$ cat src/rtl/midi_note_tracker_pkg.sv
// Shared constants for the MIDI note tracker: status nibbles, system-byte limits,
// parser states and helpers that map a status nibble to its data-byte sequence.
package midi_note_tracker_pkg;

  localparam logic [3:0] NIB_NOTE_OFF = 4'h8;
  localparam logic [3:0] NIB_NOTE_ON  = 4'h9;
  localparam logic [3:0] NIB_POLY_AT  = 4'hA;
  localparam logic [3:0] NIB_CC       = 4'hB;
  localparam logic [3:0] NIB_PROG     = 4'hC;
  localparam logic [3:0] NIB_CH_AT    = 4'hD;
  localparam logic [3:0] NIB_PITCH    = 4'hE;

  localparam logic [7:0] SYS_COMMON_MIN   = 8'hF0;
  localparam logic [7:0] SYS_RT_MIN       = 8'hF8;
  localparam logic [6:0] CC_ALL_NOTES_OFF = 7'h7B;

  typedef enum logic [2:0] {
    ST_IDLE  = 3'd0,
    ST_DATA1 = 3'd1,
    ST_DATA2 = 3'd2,
    ST_SKIP1 = 3'd3,
    ST_SKIP2 = 3'd4,
    ST_DROP  = 3'd5
  } parser_state_t;

  // State entered right after an accepted channel status byte.
  function automatic parser_state_t status_entry_state(input logic [3:0] nib);
    case (nib)
      NIB_NOTE_OFF, NIB_NOTE_ON, NIB_CC: return ST_DATA1;
      NIB_PROG, NIB_CH_AT:               return ST_SKIP1;
      NIB_POLY_AT, NIB_PITCH:            return ST_SKIP2;
      default:                           return ST_DROP;
    endcase
  endfunction

  // State after the first data byte of a running-status message seen in IDLE.
  function automatic parser_state_t running_entry_state(input logic [3:0] nib);
    case (nib)
      NIB_NOTE_OFF, NIB_NOTE_ON, NIB_CC: return ST_DATA2;
      NIB_PROG, NIB_CH_AT:               return ST_IDLE;
      default:                           return ST_SKIP1;
    endcase
  endfunction

endpackage

$ cat src/rtl/midi_note_tracker_note_stack.sv
// Last-note-priority stack of 7-bit keys; index 0 is the oldest entry, the top is
// entry count-1. Keys are kept unique, so a remove matches at most one entry.
module note_stack #(
  parameter int STACK_DEPTH = 4
) (
  input  logic       clk_i,
  input  logic       nrst_i,
  input  logic       push_i,
  input  logic       remove_i,
  input  logic       clear_i,
  input  logic [6:0] key_i,
  output logic [6:0] top_o,
  output logic [3:0] count_o,
  output logic       empty_o
);

  localparam logic [3:0] DEPTH_C = 4'(STACK_DEPTH);

  logic [6:0] entry_reg  [STACK_DEPTH];
  logic [6:0] entry_next [STACK_DEPTH];
  logic [6:0] entry_rm   [STACK_DEPTH];
  logic [3:0] count_reg, count_next, count_rm;
  logic [STACK_DEPTH-1:0] match;
  logic [STACK_DEPTH-1:0] passed;
  logic hit;

  // entry_rm is the stack with key_i removed and everything above it shifted down
  genvar gi;
  generate
    for (gi = 0; gi < STACK_DEPTH; gi++) begin : g_slot
      assign match[gi] = (4'(gi) < count_reg) && (entry_reg[gi] == key_i);
      if (gi == 0) begin : g_first
        assign passed[gi] = match[gi];
      end else begin : g_rest
        assign passed[gi] = passed[gi-1] | match[gi];
      end
      if (gi == STACK_DEPTH - 1) begin : g_top
        assign entry_rm[gi] = passed[gi] ? 7'd0 : entry_reg[gi];
      end else begin : g_low
        assign entry_rm[gi] = passed[gi] ? entry_reg[gi+1] : entry_reg[gi];
      end
    end
  endgenerate

  assign hit      = |match;
  assign count_rm = count_reg - {3'b000, hit};

  always_comb begin
    entry_next = entry_reg;
    count_next = count_reg;
    if (clear_i) begin
      count_next = 4'd0;
    end else if (push_i) begin
      if (count_rm == DEPTH_C) begin
        for (int i = 0; i < STACK_DEPTH - 1; i++) entry_next[i] = entry_rm[i+1];
        entry_next[STACK_DEPTH-1] = key_i;
        count_next = DEPTH_C;
      end else begin
        entry_next = entry_rm;
        for (int i = 0; i < STACK_DEPTH; i++) begin
          if (4'(i) == count_rm) entry_next[i] = key_i;
        end
        count_next = count_rm + 4'd1;
      end
    end else if (remove_i) begin
      entry_next = entry_rm;
      count_next = count_rm;
    end
  end

  always_comb begin
    top_o = 7'd0;
    for (int i = 0; i < STACK_DEPTH; i++) begin
      if (4'(i) + 4'd1 == count_reg) top_o = entry_reg[i];
    end
  end

  always_ff @(posedge clk_i or negedge nrst_i) begin
    if (!nrst_i) begin
      for (int i = 0; i < STACK_DEPTH; i++) entry_reg[i] <= 7'd0;
      count_reg <= 4'd0;
    end else begin
      entry_reg <= entry_next;
      count_reg <= count_next;
    end
  end

  assign count_o = count_reg;
  assign empty_o = (count_reg == 4'd0);

endmodule

$ cat src/rtl/midi_note_tracker.sv
// MIDI byte-stream parser with running status feeding a last-note-priority stack;
// drives oscillator note, gate and a one-cycle phase-reset pulse on each note-on.
module midi_note_tracker
  import midi_note_tracker_pkg::*;
#(
  parameter int         STACK_DEPTH = 4,
  parameter logic [3:0] MIDI_CH     = 4'd0
) (
  input  logic       clk_i,
  input  logic       nrst_i,
  input  logic [7:0] rxData_i,
  input  logic       rxValid_i,
  output logic [7:0] note_o,
  output logic       gate_o,
  output logic       phaseRst_o,
  output logic [3:0] stackCnt_o
);

  parser_state_t state_reg, state_next;
  logic       rs_valid_reg, rs_valid_next;
  logic [3:0] rs_nib_reg, rs_nib_next;
  logic [6:0] key_reg, key_next;
  logic       phase_rst_reg, phase_rst_next;
  logic [6:0] note_hold_reg;
  logic       push, remove, clear;
  logic [6:0] stack_top;
  logic [3:0] stack_cnt;
  logic       stack_empty;

  always_comb begin
    state_next     = state_reg;
    rs_valid_next  = rs_valid_reg;
    rs_nib_next    = rs_nib_reg;
    key_next       = key_reg;
    phase_rst_next = 1'b0;
    push           = 1'b0;
    remove         = 1'b0;
    clear          = 1'b0;
    // Real-time bytes fall through untouched
    if (rxValid_i && (rxData_i < SYS_RT_MIN)) begin
      if (rxData_i[7]) begin
        if (rxData_i >= SYS_COMMON_MIN) begin
          rs_valid_next = 1'b0;
          state_next    = ST_DROP;
        end else if (rxData_i[3:0] == MIDI_CH) begin
          rs_valid_next = 1'b1;
          rs_nib_next   = rxData_i[7:4];
          state_next    = status_entry_state(rxData_i[7:4]);
        end else begin
          rs_valid_next = 1'b0;
          state_next    = ST_DROP;
        end
      end else begin
        case (state_reg)
          ST_IDLE: begin
            if (rs_valid_reg) begin
              key_next   = rxData_i[6:0];
              state_next = running_entry_state(rs_nib_reg);
            end
          end
          ST_DATA1: begin
            key_next   = rxData_i[6:0];
            state_next = ST_DATA2;
          end
          ST_DATA2: begin
            state_next = ST_IDLE;
            case (rs_nib_reg)
              NIB_NOTE_ON: begin
                if (rxData_i[6:0] != 7'd0) begin
                  push           = 1'b1;
                  phase_rst_next = 1'b1;
                end else begin
                  remove = 1'b1;
                end
              end
              NIB_NOTE_OFF: remove = 1'b1;
              NIB_CC:       clear  = (key_reg == CC_ALL_NOTES_OFF);
              default:      ;
            endcase
          end
          ST_SKIP2: state_next = ST_SKIP1;
          ST_SKIP1: state_next = ST_IDLE;
          default:  state_next = state_reg;
        endcase
      end
    end
  end

  always_ff @(posedge clk_i or negedge nrst_i) begin
    if (!nrst_i) begin
      state_reg     <= ST_IDLE;
      rs_valid_reg  <= 1'b0;
      rs_nib_reg    <= 4'd0;
      key_reg       <= 7'd0;
      phase_rst_reg <= 1'b0;
      note_hold_reg <= 7'd0;
    end else begin
      state_reg     <= state_next;
      rs_valid_reg  <= rs_valid_next;
      rs_nib_reg    <= rs_nib_next;
      key_reg       <= key_next;
      phase_rst_reg <= phase_rst_next;
      note_hold_reg <= note_o[6:0];
    end
  end

  note_stack #(
    .STACK_DEPTH(STACK_DEPTH)
  ) u_stack (
    .clk_i   (clk_i),
    .nrst_i  (nrst_i),
    .push_i  (push),
    .remove_i(remove),
    .clear_i (clear),
    .key_i   (key_reg),
    .top_o   (stack_top),
    .count_o (stack_cnt),
    .empty_o (stack_empty)
  );

  // An empty stack keeps presenting the last sounded note
  assign note_o     = {1'b0, stack_empty ? note_hold_reg : stack_top};
  assign gate_o     = ~stack_empty;
  assign phaseRst_o = phase_rst_reg;
  assign stackCnt_o = stack_cnt;

endmodule

$ cat config.mk
export PLATFORM = asap7
export DESIGN_NAME = midi_note_tracker
export DESIGN_NICKNAME = d
export VERILOG_FILES = /design/src/rtl/midi_note_tracker_pkg.sv /design/src/rtl/midi_note_tracker_note_stack.sv /design/src/rtl/midi_note_tracker.sv
export SDC_FILE = /design/constraint.sdc
export NUM_CORES = 1
export LEC_CHECK = 0
export ABC_AREA = 1
export BUFFER_PORTS_ARGS = -buffer_cell BUFx2_ASAP7_75t_R
export CAP_MARGIN = 30
export CORE_ASPECT_RATIO = 2
export CORE_UTILIZATION = 50
export CORNER = TC
export CTS_CLUSTER_SIZE = 14
export DETAILED_ROUTE_END_ITERATION = 12
export HOLD_SLACK_MARGIN = 8.0
export PLACE_DENSITY = 0.7
export SLEW_MARGIN = 20
export SYNTH_ARGS = -nofsm -noshare
export SYNTH_HDL_FRONTEND = slang
export SYNTH_SLANG_ARGS = --single-unit
export TNS_END_PERCENT = 50
$ cat constraint.sdc
# times in ps, capacitances in fF
create_clock -name clk_i -period 500 [get_ports clk_i]
set_input_delay 75 -clock clk_i [delete_from_list [all_inputs] [get_ports clk_i]]
set_output_delay 75 -clock clk_i [all_outputs]
set_load 2 [all_outputs]
After elaboration in Yosys (flattened, before gate mapping)
Cells that the tools add are included.

Add/sub/neg operators: 2. $lt $le $gt $ge: 6. Equality and inequality tests: 31. Mux-type cells: 45. Bitwise logic cells: 7. Reduce and logical (&&, ||, !) cells: 26.

Operators with widths (count): two-way mux 7 bit (14); two-way mux 28 bit (3); == test 4 bit (second input constant) (12); == test 7 bit (4); == test 2 x 4 -> 1 bit (first input constant) (4); two-way mux 4 bit (4); two-way mux 1 bit (15); case mux 7 bit (2 select lines) (1); zero test 4 bit (3); two-way mux 3 bit (4); case mux 3 bit (4 select lines) (1); case mux 3 bit (3 select lines) (1); == test 1 x 4 -> 1 bit (first input constant) (2); >= comparator 8 bit (second input constant) (1); less-than comparator 1 x 4 -> 1 bit (first input constant) (2); less-than comparator 2 x 4 -> 1 bit (first input constant) (2); less-than comparator 8 bit (second input constant) (1); AND reduction 4 bit (2); OR reduction 2 bit (4); == test 7 bit (second input constant) (1); nonzero test 7 bit (1); == test 3 x 2 -> 1 bit (second input constant) (2); OR reduction 3 bit (2); logical AND 1 bit (5); 19 further kinds (26).

Flip-flop bits (word level): 55. Bits of input ports: 11. Output and inout port bits: 14. Word-level logic and storage cells: 128.

Longest topological paths before layout
Gate-level depths: netlist of the first run.

Word-level depth: 9. Depth in mapped cells: 15. Gate-level depth less buffers: 13.

Modules after synthesis
A second synthesis of the first run with hierarchy kept.

Cells, all modules: 627. Area, all modules: 77.799 um2.

Modules (own cells, without submodules): note_stack (times used 1, cells each 471, area an instance 57.022 um2, seq. area each 12.131 um2); midi_note_tracker (times used 1, cells each 156, area an instance 20.776 um2, seq. area each 8.719 um2).

Worst setup path after synthesis of the first run
Ideal clock, no wire load.

Path type: reg2reg. Start: register key_reg[1]. End: register u_stack.entry_reg[5] (netlist name). Setup time: 24.9 ps. Data arrival time: 400.5 ps. Data required time: 475.1 ps. Setup slack: 74.6 ps. Cell stages (with the launch flop): 14. Buffers on the path: 2. Clock period less this slack: 425.4 ps. Cell sequence: DFFASRHQNx1 -> BUFx3 -> XOR2x2 -> NOR2x1 -> NAND2x1 -> NOR2x1 -> NOR2x2 -> NAND3x1 -> NAND3x2 -> NOR3x2 -> BUFx3 -> OAI21x1 -> NAND2x1 -> OAI21x1.

Word-level cells in the longest chain between the ends: 9. Elaborated cells between the ends (all ways): 27. Those cells by class: 1 x add/sub; 7 x eq/ne; 9 x mux; 4 x bitwise; 6 x reduce/logical.

RTL lines: start, declared (RTL line midi_note_tracker.sv:22) `logic [6:0] key_reg, key_next;`; start signal, assigned (RTL line midi_note_tracker.sv:101) `key_reg <= key_next;`; parallel branches: the longest is 9 deep, another holds subtractor 4 x 1 -> 4 bit; end signal, assigned (RTL line midi_note_tracker_note_stack.sv:83) `entry_reg <= entry_next;`; end, declared (RTL line midi_note_tracker_note_stack.sv:19) `logic [6:0] entry_reg [STACK_DEPTH];`.

Several ways; the timed one is not identified. The select of a mux whose other input is x is not followed. A chain may end at the register's enable or synchronous reset.

Worst setup path in the final report of the first run
Start: register u_stack.count_reg[0] (netlist: u_stack.count_o[0]). End: register u_stack.entry_reg[18] (netlist name).

Word-level cells in the longest chain between the ends: 8. Elaborated cells between the ends (all ways): 20. Those cells by class: 1 x add/sub; 4 x order compare; 2 x eq/ne; 6 x mux; 2 x bitwise; 5 x reduce/logical.

RTL lines: start, declared (RTL line midi_note_tracker_note_stack.sv:22) `logic [3:0] count_reg, count_next, count_rm;`; start signal, assigned (RTL line midi_note_tracker_note_stack.sv:84) `count_reg <= count_next;`; less-than comparator 1 x 4 -> 1 bit / less-than comparator 2 x 4 -> 1 bit (equally long branches) (RTL line midi_note_tracker_note_stack.sv:31) `assign match[gi] = (4'(gi) < count_reg) && (entry_reg[gi] == key_i);`; logical AND 1 bit (RTL line midi_note_tracker_note_stack.sv:31); OR reduction 4 bit (RTL line midi_note_tracker_note_stack.sv:45) `assign hit = |match;`; subtractor 4 x 1 -> 4 bit (RTL line midi_note_tracker_note_stack.sv:46) `assign count_rm = count_reg - {3'b000, hit};`; == test 1 x 4 -> 1 bit (RTL line midi_note_tracker_note_stack.sv:61) `if (4'(i) == count_rm) entry_next[i] = key_i;`; two-way mux 7 bit (RTL line midi_note_tracker_note_stack.sv:61); two-way mux 28 bit (RTL line midi_note_tracker_note_stack.sv:54) `if (count_rm == DEPTH_C) begin`; two-way mux 28 bit * (RTL line midi_note_tracker_note_stack.sv:53) `end else if (push_i) begin`.

Mark *: on every way between the ends. The rest lies on a longest branch, timed or not. The select of a mux whose other input is x is not followed.

==> flow_metrics.py, run 1 <==
metrics = {
    "status": {
        "status": "completed",
    },
    "critical_path": {
        "crit_path_end_kind": "flip-flop",
        "worst_ep_required_time_ps": 545,
        "cp.arrival_ps": 515,
        "crit_fanout": 9,
        "worstSetupPathType": "reg -> reg",
        "startpoint_type": "flip-flop",
    },
    "logic_synthesis": {
        "synth-compound-area-share_pct": 27.2,
        "synth_area_sq_um": 76.9,
        "yosysUniqueCellTypes": 31,
        "synth_xor_area_share_pct": 9.60,
        "syn_inst": 603,
        "yosysSeqAreaShare_pct": 27.1,
        "synthTopCellsByCount": "NOR2x1, INVx1, NAND2x1",
        "syn_area_per_cell_sq_um": 0.127,
        "yosys.area_share.simple_pct": 28.7,
        "synth_flop_cell": "DFFASRHQNx1",
        "synth_top_cell_by_area": "DFFASRHQNx1",
        "synth.most_common_cell": "NOR2x1",
        "synth_comb_area_leader": "simple AND/OR/NAND/NOR gates",
        "ys_warn_count": 1,
        "synth_fa_ha_area_share_pct": 0,
        "synth_top_area_share_pct": 27.1,
        "ys_ff_latch": 55,
        "ys_top_cells_by_area": "DFFASRHQNx1, NOR2x1, AOI21x1",
        "ys_async_sr_fraction_pct": 100,
    },
    "sta": {
        "hold_viol_final": 0,
        "worst_pin_slew_ps": 142,
        "tns_ps": 0,
        "slew_headroom_pct": 55.5,
        "worst_clock_skew_ps": 4.27,
        "fin_crit_sh_pct": 94.0,
        "drv_slew": 0,
        "rsz0062_at_grt": "no",
        "min_period_ps": 470,
        "fmax_mhz": 2130,
        "setup_violations": 0,
    },
    "global_route": {
        "grt_usage_pct": 11.2,
        "grt_max_degree": 37,
        "grt_pass1_vias": 5390,
        "gr-total-overflow": 0,
        "grt_pass1_wl_microns": 2880,
    },
    "clocking": {
        "insertion_delay_ps": 62,
        "cts_made_buffers": 5,
        "ctsResizeCount": 0,
        "clkTransAtPathRegs_ps": 31,
        "cts_setup_buffers": 0,
        "cts_hold_buf": 0,
        "root_buffer": "BUFx4",
        "cts_tree": "built",
        "clkSinkCount": 55,
        "clock_path_buffers": 2,
        "htreeDepth": 2,
    },
    "floorplan": {
        "dieArea_sq_um": 210,
        "io_pins": 25,
        "start_util_pct": 51.2,
        "die_x_microns": 10.8,
        "die_h_microns": 19.5,
        "coreArea_sq_um": 150,
        "rows": 64,
    },
    "finish": {
        "area_growth_pct": 10.3,
        "antenna_cells": 0,
        "drive_above_1_share_pct": 23.1,
        "fin_nets": 687,
        "largest_reg_flops": 28,
    },
    "detailed_routing": {
        "wl_per_cell_microns": 2.31,
        "ant_nets": 0,
        "remaining_drc_errors": 0,
        "wl_m3_microns": 1110,
        "num_vias": 5623,
        "totalWireLength_microns": 1860,
        "wl_m2_microns": 550,
        "wl_m4_microns": 101,
        "dr.max_layer_used": "M5",
        "viasPerCell": 6.99,
        "first_pass_iters": 3,
        "drtIter0Drc": 92,
    },
    "placement": {
        "numPortBuffers": 23,
        "place.gp.congestion": 0.619,
        "hpwl_microns": 1460,
    },
    "power": {
        "p_leak_nw": 68.4,
        "ir_drop_uv": 1990,
        "power.density_nw_per_um2": 9040,
        "total_power_uw": 767,
    },
    "job": {
        "max-cap-violations": 0,
    },
    "min_path": {
        "hold_path_class": "in -> async",
    },
}
==> per-stage QoR <==
| stage | hold slack (ps) | instances | setup slack [ps] | instance area [sq um] | util (%) |
|---|---|---|---|---|---|
| floorplan | 53.8 | 657 | 74.6 | 79.2 | - |
| global placement | 57.3 | 797 | 42.1 | 84.2 | 56.0 |
| detailed placement | 57.3 | 797 | 35.4 | 84.2 | 56.0 |
| CTS | 20.3 | 804 | 35.4 | 84.8 | 56.5 |
| global route | 18.3 | 804 | 15.3 | 84.8 | 56.5 |
| finish | 19.4 | 804 | 30.2 | 84.8 | 56.5 |
==> critical path, stage by stage (launching register included) <==
cell         delay [ps]
DFFASRHQNx1          96
NAND2x2              39
NOR2x1               26
NOR2x1               17
NAND2x1              15
NOR2x2               22
NOR2x2               24
NAND3x1              39
NAND2x2              29
NAND2x2              48
INVx2                40
AOI21x1              22
OAI21x1              13
AOI21x1              15
==> power by group <==
part           switching, mW  leakage, nW  internal [mW]  total [mW]
Combinational          0.293         57.4          0.229       0.521
Sequential            0.0364         10.3          0.144       0.180
Clock                 0.0440        0.742         0.0212      0.0652
==> path summary, 6_finish.rpt <==
check,slack [ps],startpoint,end,depth (start not counted)
max,30,u_stack.count_o[0],u_stack.entry_reg[18],13
min,19,nrst_i,u_stack.entry_reg[24],1
min in group clk_i,33,rxData_i[0],key_reg[0],2
max in group asynchronous,374,nrst_i,key_reg[6],2
max reg2reg,30,u_stack.count_o[0],u_stack.entry_reg[18],13
min reg2reg,56,rs_valid_reg,rs_valid_reg,1
==> area by class of cell <==
type / count / area, sq um
clock inverters: 1 / 0.0729
clock buffers: 6 / 0.583
fillers: 845 / 65.4
tie cells: 56 / 2.45
flip-flops and latches: 55 / 20.8
multi-input cells: 448 / 50.4
well taps: 128 / 3.73
repair buffers: 47 / 3.95
inverters: 63 / 2.80
==> logic make-up (layout without fill, tap and decap cells) <==
family,Yosys count,after routing
xor gates and xnor gates,46,46
and+or+nand+nor,215,215
buffers and inverters,98,117
other,2,56
DFF,55,55
AOI/OAI and AO/OA,187,187
==> layer usage <==
layer	vias up	global-route usage (%)
M2	3220	20.4
M4	51	1.38
M3	259	27.1
M5	0	4.35
M1	2093	-
M7	-	0
M6	0	0
==> cells in the final DEF, fill, tap and decap left out, types with 29 or more instances in the layout <==
cell type and n:
AO21x1 29, AOI21x1 46, DFFASRHQNx1 55, INVx1 60, NAND2x1 58, NOR2x1 85
OA21x2 34, OAI21x1 42, TIEHIx1 55, XOR2x2 31
(Power assumes the default switching activity.)
==> inputs of run 2 (changes only) <==
--- a/config.mk
+++ b/config.mk
@@ -9,12 +9,12 @@
 export BUFFER_PORTS_ARGS = -buffer_cell BUFx2_ASAP7_75t_R
 export CAP_MARGIN = 30
 export CORE_ASPECT_RATIO = 2
-export CORE_UTILIZATION = 50
+export CORE_UTILIZATION = 62
 export CORNER = TC
 export CTS_CLUSTER_SIZE = 14
 export DETAILED_ROUTE_END_ITERATION = 12
 export HOLD_SLACK_MARGIN = 8.0
-export PLACE_DENSITY = 0.7
+export PLACE_DENSITY = 0.83
 export SLEW_MARGIN = 20
 export SYNTH_ARGS = -nofsm -noshare
 export SYNTH_HDL_FRONTEND = slang
==> flow_metrics.py, run 2 (synthesized netlist as in run 1, its figures left out) <==
metrics = {
    "power": {
        "p_clk_share_pct": 9.9,
        "switching_share_pct": 47.2,
        "ir_drop_uv": 3070,
        "intPower_uw": 405,
        "power_switching_uw": 362,
        "p_leak_nw": 70.0,
        "pwr-share-comb_pct": 65.2,
        "seq_power_share_pct": 24.9,
        "power.density_nw_per_um2": 9000,
    },
    "clocking": {
        "htreeDepth": 2,
        "cts_hold_buf": 0,
        "clkTransAtPathRegs_ps": 31,
        "clkSinkCount": 55,
        "cts_tree": "built",
        "root_buffer": "BUFx4",
        "clock_path_buffers": 2,
        "ctsResizeCount": 0,
        "cts_setup_buffers": 0,
        "cts_made_buffers": 5,
        "insertion_delay_ps": 61,
    },
    "placement": {
        "hpwl_microns": 1280,
        "place.gp.congestion": 0.608,
        "dp.cells": 786,
        "place_ws_ps": 39.8,
        "post_dp_cell_area_sq_um": 83.8,
        "numPortBuffers": 23,
    },
    "finish": {
        "fin_nets": 690,
        "stdcell_count": 796,
        "layout_common_cells": "NOR2x1, INVx1, NAND2x1",
        "fin_area_sq_um": 85.3,
        "drive_above_1_share_pct": 23.5,
        "area_growth_pct": 11.0,
        "antenna_cells": 0,
        "utilization_pct": 69.6,
        "layout_commonest_cell": "NOR2x1",
        "largest_reg_flops": 28,
    },
    "min_path": {
        "hold_path_class": "in -> async",
    },
    "sta": {
        "drv_slew": 0,
        "worst_pin_slew_ps": 140,
        "fin_crit_sh_pct": 93.9,
        "fin_ws_ps": 30.6,
        "worst_clock_skew_ps": 5.08,
        "fmax_mhz": 2130,
        "slew_headroom_pct": 56.2,
        "setup_violations": 0,
        "hold_viol_final": 0,
        "tns_ps": 0,
        "rsz0062_at_grt": "no",
        "min_period_ps": 469,
    },
    "detailed_routing": {
        "ant_nets": 0,
        "drtIter0Drc": 96,
        "num_vias": 5630,
        "totalWireLength_microns": 1670,
        "wl_per_cell_microns": 2.10,
        "remaining_drc_errors": 0,
        "viasPerCell": 7.07,
        "first_pass_iters": 4,
    },
    "floorplan": {
        "io_pins": 25,
        "die_x_microns": 9.87,
        "coreArea_sq_um": 123,
        "dieArea_sq_um": 175,
        "die_h_microns": 17.7,
        "start_util_pct": 62.7,
        "rows": 58,
    },
    "critical_path": {
        "worstSetupPathType": "reg -> reg",
        "crit_fanout": 15,
        "timing.rr.end": "u_stack.entry_reg[22]",
        "startpoint_type": "flip-flop",
        "r2r_setup_slack_ps": 31,
        "reg2regPathDepth": 12,
        "worst_ep_required_time_ps": 542,
        "crit_path_end_kind": "flip-flop",
        "r2r_start": "u_stack.count_o[1]",
        "cp.arrival_ps": 511,
    },
    "status": {
        "status": "completed",
    },
    "global_route": {
        "gr-total-overflow": 0,
        "grt_pass1_wl_microns": 2600,
        "grt_pass1_vias": 5203,
        "grt_usage_pct": 11.7,
        "grt_max_degree": 56,
    },
    "job": {
        "max-cap-violations": 0,
    },
}
-- run 2: cell count changes in the layout (fill, tap and decap cells not counted) --
cell | previous run | this run
BUFx8 | 0 | 1
BUFx10 | 0 | 1
BUFx6f | 3 | 2
BUFx2 | 24 | 23
BUFx12f | 0 | 2
BUFx3 | 21 | 23
-- run 2: critical path, cell delays in order (launching register included) --
cell,delay (ps)
DFFASRHQNx1,98
NAND2x2,38
NOR2x1,24
NOR2x1,17
NAND2x1,16
NOR2x2,16
NOR2x2,20
NAND3x1,38
NAND2x2,29
OR3x1,62
BUFx6f,41
OA21x2,29
AOI21x1,11
-- run 2: routing by layer --
| layer | up-vias | wire [microns] | global-route usage (%) |
|---|---|---|---|
| M5 | 0 | 64 | 3.67 |
| M4 | 57 | 137 | 1.48 |
| M7 | - | 0 | 0 |
| M6 | 0 | 0 | 0 |
| M1 | 2100 | - | - |
| M2 | 3089 | 517 | 23.3 |
| M3 | 384 | 953 | 27.5 |
-- run 2: worst max-delay path by stage --
stage	startpoint	endpoint	slack (ps)	cells after the start
detailed placement	u_stack.count_o[1]	u_stack.entry_reg[24]	40	12
global placement	u_stack.count_o[1]	u_stack.entry_reg[17]	45	12
global route	key_reg[4]	u_stack.entry_reg[3]	22	11
CTS	u_stack.count_o[1]	u_stack.entry_reg[24]	39	12
finish	u_stack.count_o[1]	u_stack.entry_reg[22]	31	12
floorplan	key_reg[1]	u_stack.entry_reg[5]	75	13
-- run 2: final cells by class --
class	count	area [sq um]
fillers	676	37.3
multi-input cells	448	50.4
clock inverters	1	0.0729
repair buffers	50	4.51
tie cells	56	2.45
inverters	63	2.80
flip-flops and latches	55	20.8
clock buffers	7	0.889
well taps	116	3.38
-- run 2: per-stage QoR --
stage	power, mW	hold slack [ps]
final	0.768	15.9
after global routing	0.791	14.9
after CTS	0.763	33.8
after detailed placement	0.689	59.2
after global placement	0.683	56.4
after floorplan	0.608	53.8
-- run 2: power by group through the flow --
stage | clock, mW | combinational, mW | sequential (mW)
after CTS | 0.0770 | 0.495 | 0.191
final | 0.0762 | 0.500 | 0.191
after floorplan | 0 | 0.441 | 0.167
after global routing | 0.0802 | 0.518 | 0.193
after detailed placement | 0 | 0.494 | 0.195
after global placement | 0 | 0.489 | 0.194
==> inputs of run 3 (changes only) <==
--- a/config.mk
+++ b/config.mk
@@ -15,6 +15,7 @@
 export DETAILED_ROUTE_END_ITERATION = 12
 export HOLD_SLACK_MARGIN = 8.0
 export PLACE_DENSITY = 0.83
+export RECOVER_POWER = 100
 export SLEW_MARGIN = 20
 export SYNTH_ARGS = -nofsm -noshare
 export SYNTH_HDL_FRONTEND = slang
==> flow_metrics.py, run 3 (synthesized netlist as in run 1, its figures left out) <==
metrics = {
    "status": {
        "status": "completed",
    },
    "floorplan": {
        "coreArea_sq_um": 123,
        "die_h_microns": 17.7,
        "io_pins": 25,
        "dieArea_sq_um": 175,
        "start_util_pct": 62.7,
        "rows": 58,
        "die_x_microns": 9.87,
    },
    "critical_path": {
        "worst_ep_required_time_ps": 543,
        "timing.rr.end": "u_stack.entry_reg[24]",
        "slowest_stage": "DFFASRHQNx1",
        "cp.arrival_ps": 524,
        "crit_top_cell": "NOR2x1",
        "cp_num_cells": 12,
        "cp.buffers_inverters": 1,
        "cpLargestDelayFamily": "simple AND/OR/NAND/NOR gates",
        "crit_fanout": 15,
        "crit_end": "u_stack.entry_reg[24]",
        "startpoint_type": "flip-flop",
        "cp_slowest_stage_delay_ps": 98,
        "r2r_setup_slack_ps": 19,
        "reg2regPathDepth": 12,
        "crit_path_cell_trace": "NAND2x2 -> NOR2x1 -> NOR2x1 -> NAND2x1 -> NOR2x2 -> NOR2x1 -> NAND3x1 -> NAND2x2 -> OR3x1 -> BUFx6f -> OA21x2 -> AOI21x1",
        "crit_path_end_kind": "flip-flop",
        "worstSetupPathType": "reg -> reg",
        "r2r_start": "u_stack.count_o[1]",
        "crit_path_start": "u_stack.count_o[1]",
    },
    "placement": {
        "dp.cells": 786,
        "hpwl_microns": 1280,
        "place.gp.congestion": 0.608,
        "place_ws_ps": 39.8,
        "numPortBuffers": 23,
    },
    "sta": {
        "fmax_mhz": 2080,
        "rsz0062_at_grt": "no",
        "min_period_ps": 481,
        "hold_viol_final": 0,
        "setup_violations": 0,
        "slew_headroom_pct": 56.2,
        "tns_ps": 0,
        "drv_slew": 0,
        "worst_clock_skew_ps": 5.06,
        "fin_ws_ps": 19.2,
        "worst_pin_slew_ps": 140,
        "fin_crit_sh_pct": 96.2,
    },
    "detailed_routing": {
        "totalWireLength_microns": 1670,
        "viasPerCell": 7.07,
        "wl_per_cell_microns": 2.10,
        "first_pass_iters": 4,
        "remaining_drc_errors": 0,
        "ant_nets": 0,
        "drtIter0Drc": 98,
        "num_vias": 5627,
    },
    "finish": {
        "layout_common_cells": "NOR2x1, INVx1, NAND2x1",
        "antenna_cells": 0,
        "stdcell_count": 796,
        "layout_commonest_cell": "NOR2x1",
        "area_growth_pct": 10.4,
        "largest_reg_flops": 28,
        "fin_nets": 690,
        "fillers": 686,
        "drive_above_1_share_pct": 23.2,
    },
    "global_route": {
        "grt_pass1_vias": 5203,
        "grt_pass1_wl_microns": 2600,
        "grt_max_degree": 56,
        "grt_usage_pct": 11.7,
        "gr-total-overflow": 0,
    },
    "clocking": {
        "cts_setup_buffers": 0,
        "cts_hold_buf": 0,
        "cts_tree": "built",
        "cts_made_buffers": 5,
        "clkTransAtPathRegs_ps": 31,
        "ctsResizeCount": 0,
        "clkSinkCount": 55,
        "root_buffer": "BUFx4",
        "clock_path_buffers": 2,
        "htreeDepth": 2,
        "insertion_delay_ps": 61,
    },
    "job": {
        "max-cap-violations": 0,
    },
    "power": {
        "total_power_uw": 766,
        "power.density_nw_per_um2": 9030,
        "p_leak_nw": 69.1,
        "ir_drop_uv": 3060,
    },
    "min_path": {
        "hold_path_class": "in -> async",
    },
}
## run 3: how the worst min path moves through the flow
stage / slack [ps] / end / startpoint / cells past startpoint
floorplan: 54 / key_reg[0] / nrst_i / 0
global placement: 56 / rs_valid_reg / rs_valid_reg / 1
detailed placement: 59 / rs_valid_reg / rs_valid_reg / 1
CTS: 34 / key_reg[3] / rxData_i[3] / 2
global route: 11 / rs_valid_reg / nrst_i / 1
finish: 12 / rs_valid_reg / nrst_i / 1
## run 3: power breakdown
| part | internal (mW) | leakage [nW] | switching (mW) |
|---|---|---|---|
| registers | 0.144 | 10.3 | 0.0473 |
| logic | 0.226 | 57.6 | 0.272 |
| clock network | 0.0342 | 1.22 | 0.0424 |
## run 3: cell type report
class	instances	area, sq um	share of cell area [%]
multi-input combinational	448	50.3	59.3
sequential	55	20.8	24.6
timing repair buffer	50	4.10	4.83
tap	116	3.38	3.99
inverter	63	2.78	3.28
tie	56	2.45	2.89
clock buffer	7	0.889	1.05
clock inverter	1	0.0729	0.0859
## run 3: routing by layer
| layer | routed length, microns | GRT usage [%] | vias up |
|---|---|---|---|
| M1 | - | - | 2100 |
| M2 | 520 | 23.3 | 3094 |
| M3 | 949 | 27.5 | 374 |
| M5 | 64 | 3.67 | 0 |
| M7 | 0 | 0 | - |
| M6 | 0 | 0 | 0 |
| M4 | 134 | 1.48 | 59 |
## run 3: stage by stage
| stage | util (%) | area [sq um] | hold WS [ps] |
|---|---|---|---|
| floorplan | - | 79.2 | 53.8 |
| global placement | 68.4 | 83.8 | 56.4 |
| detailed placement | 68.4 | 83.8 | 59.2 |
| CTS | 69.2 | 84.8 | 33.8 |
| global route | 69.2 | 84.8 | 10.9 |
| finish | 69.2 | 84.8 | 12.0 |
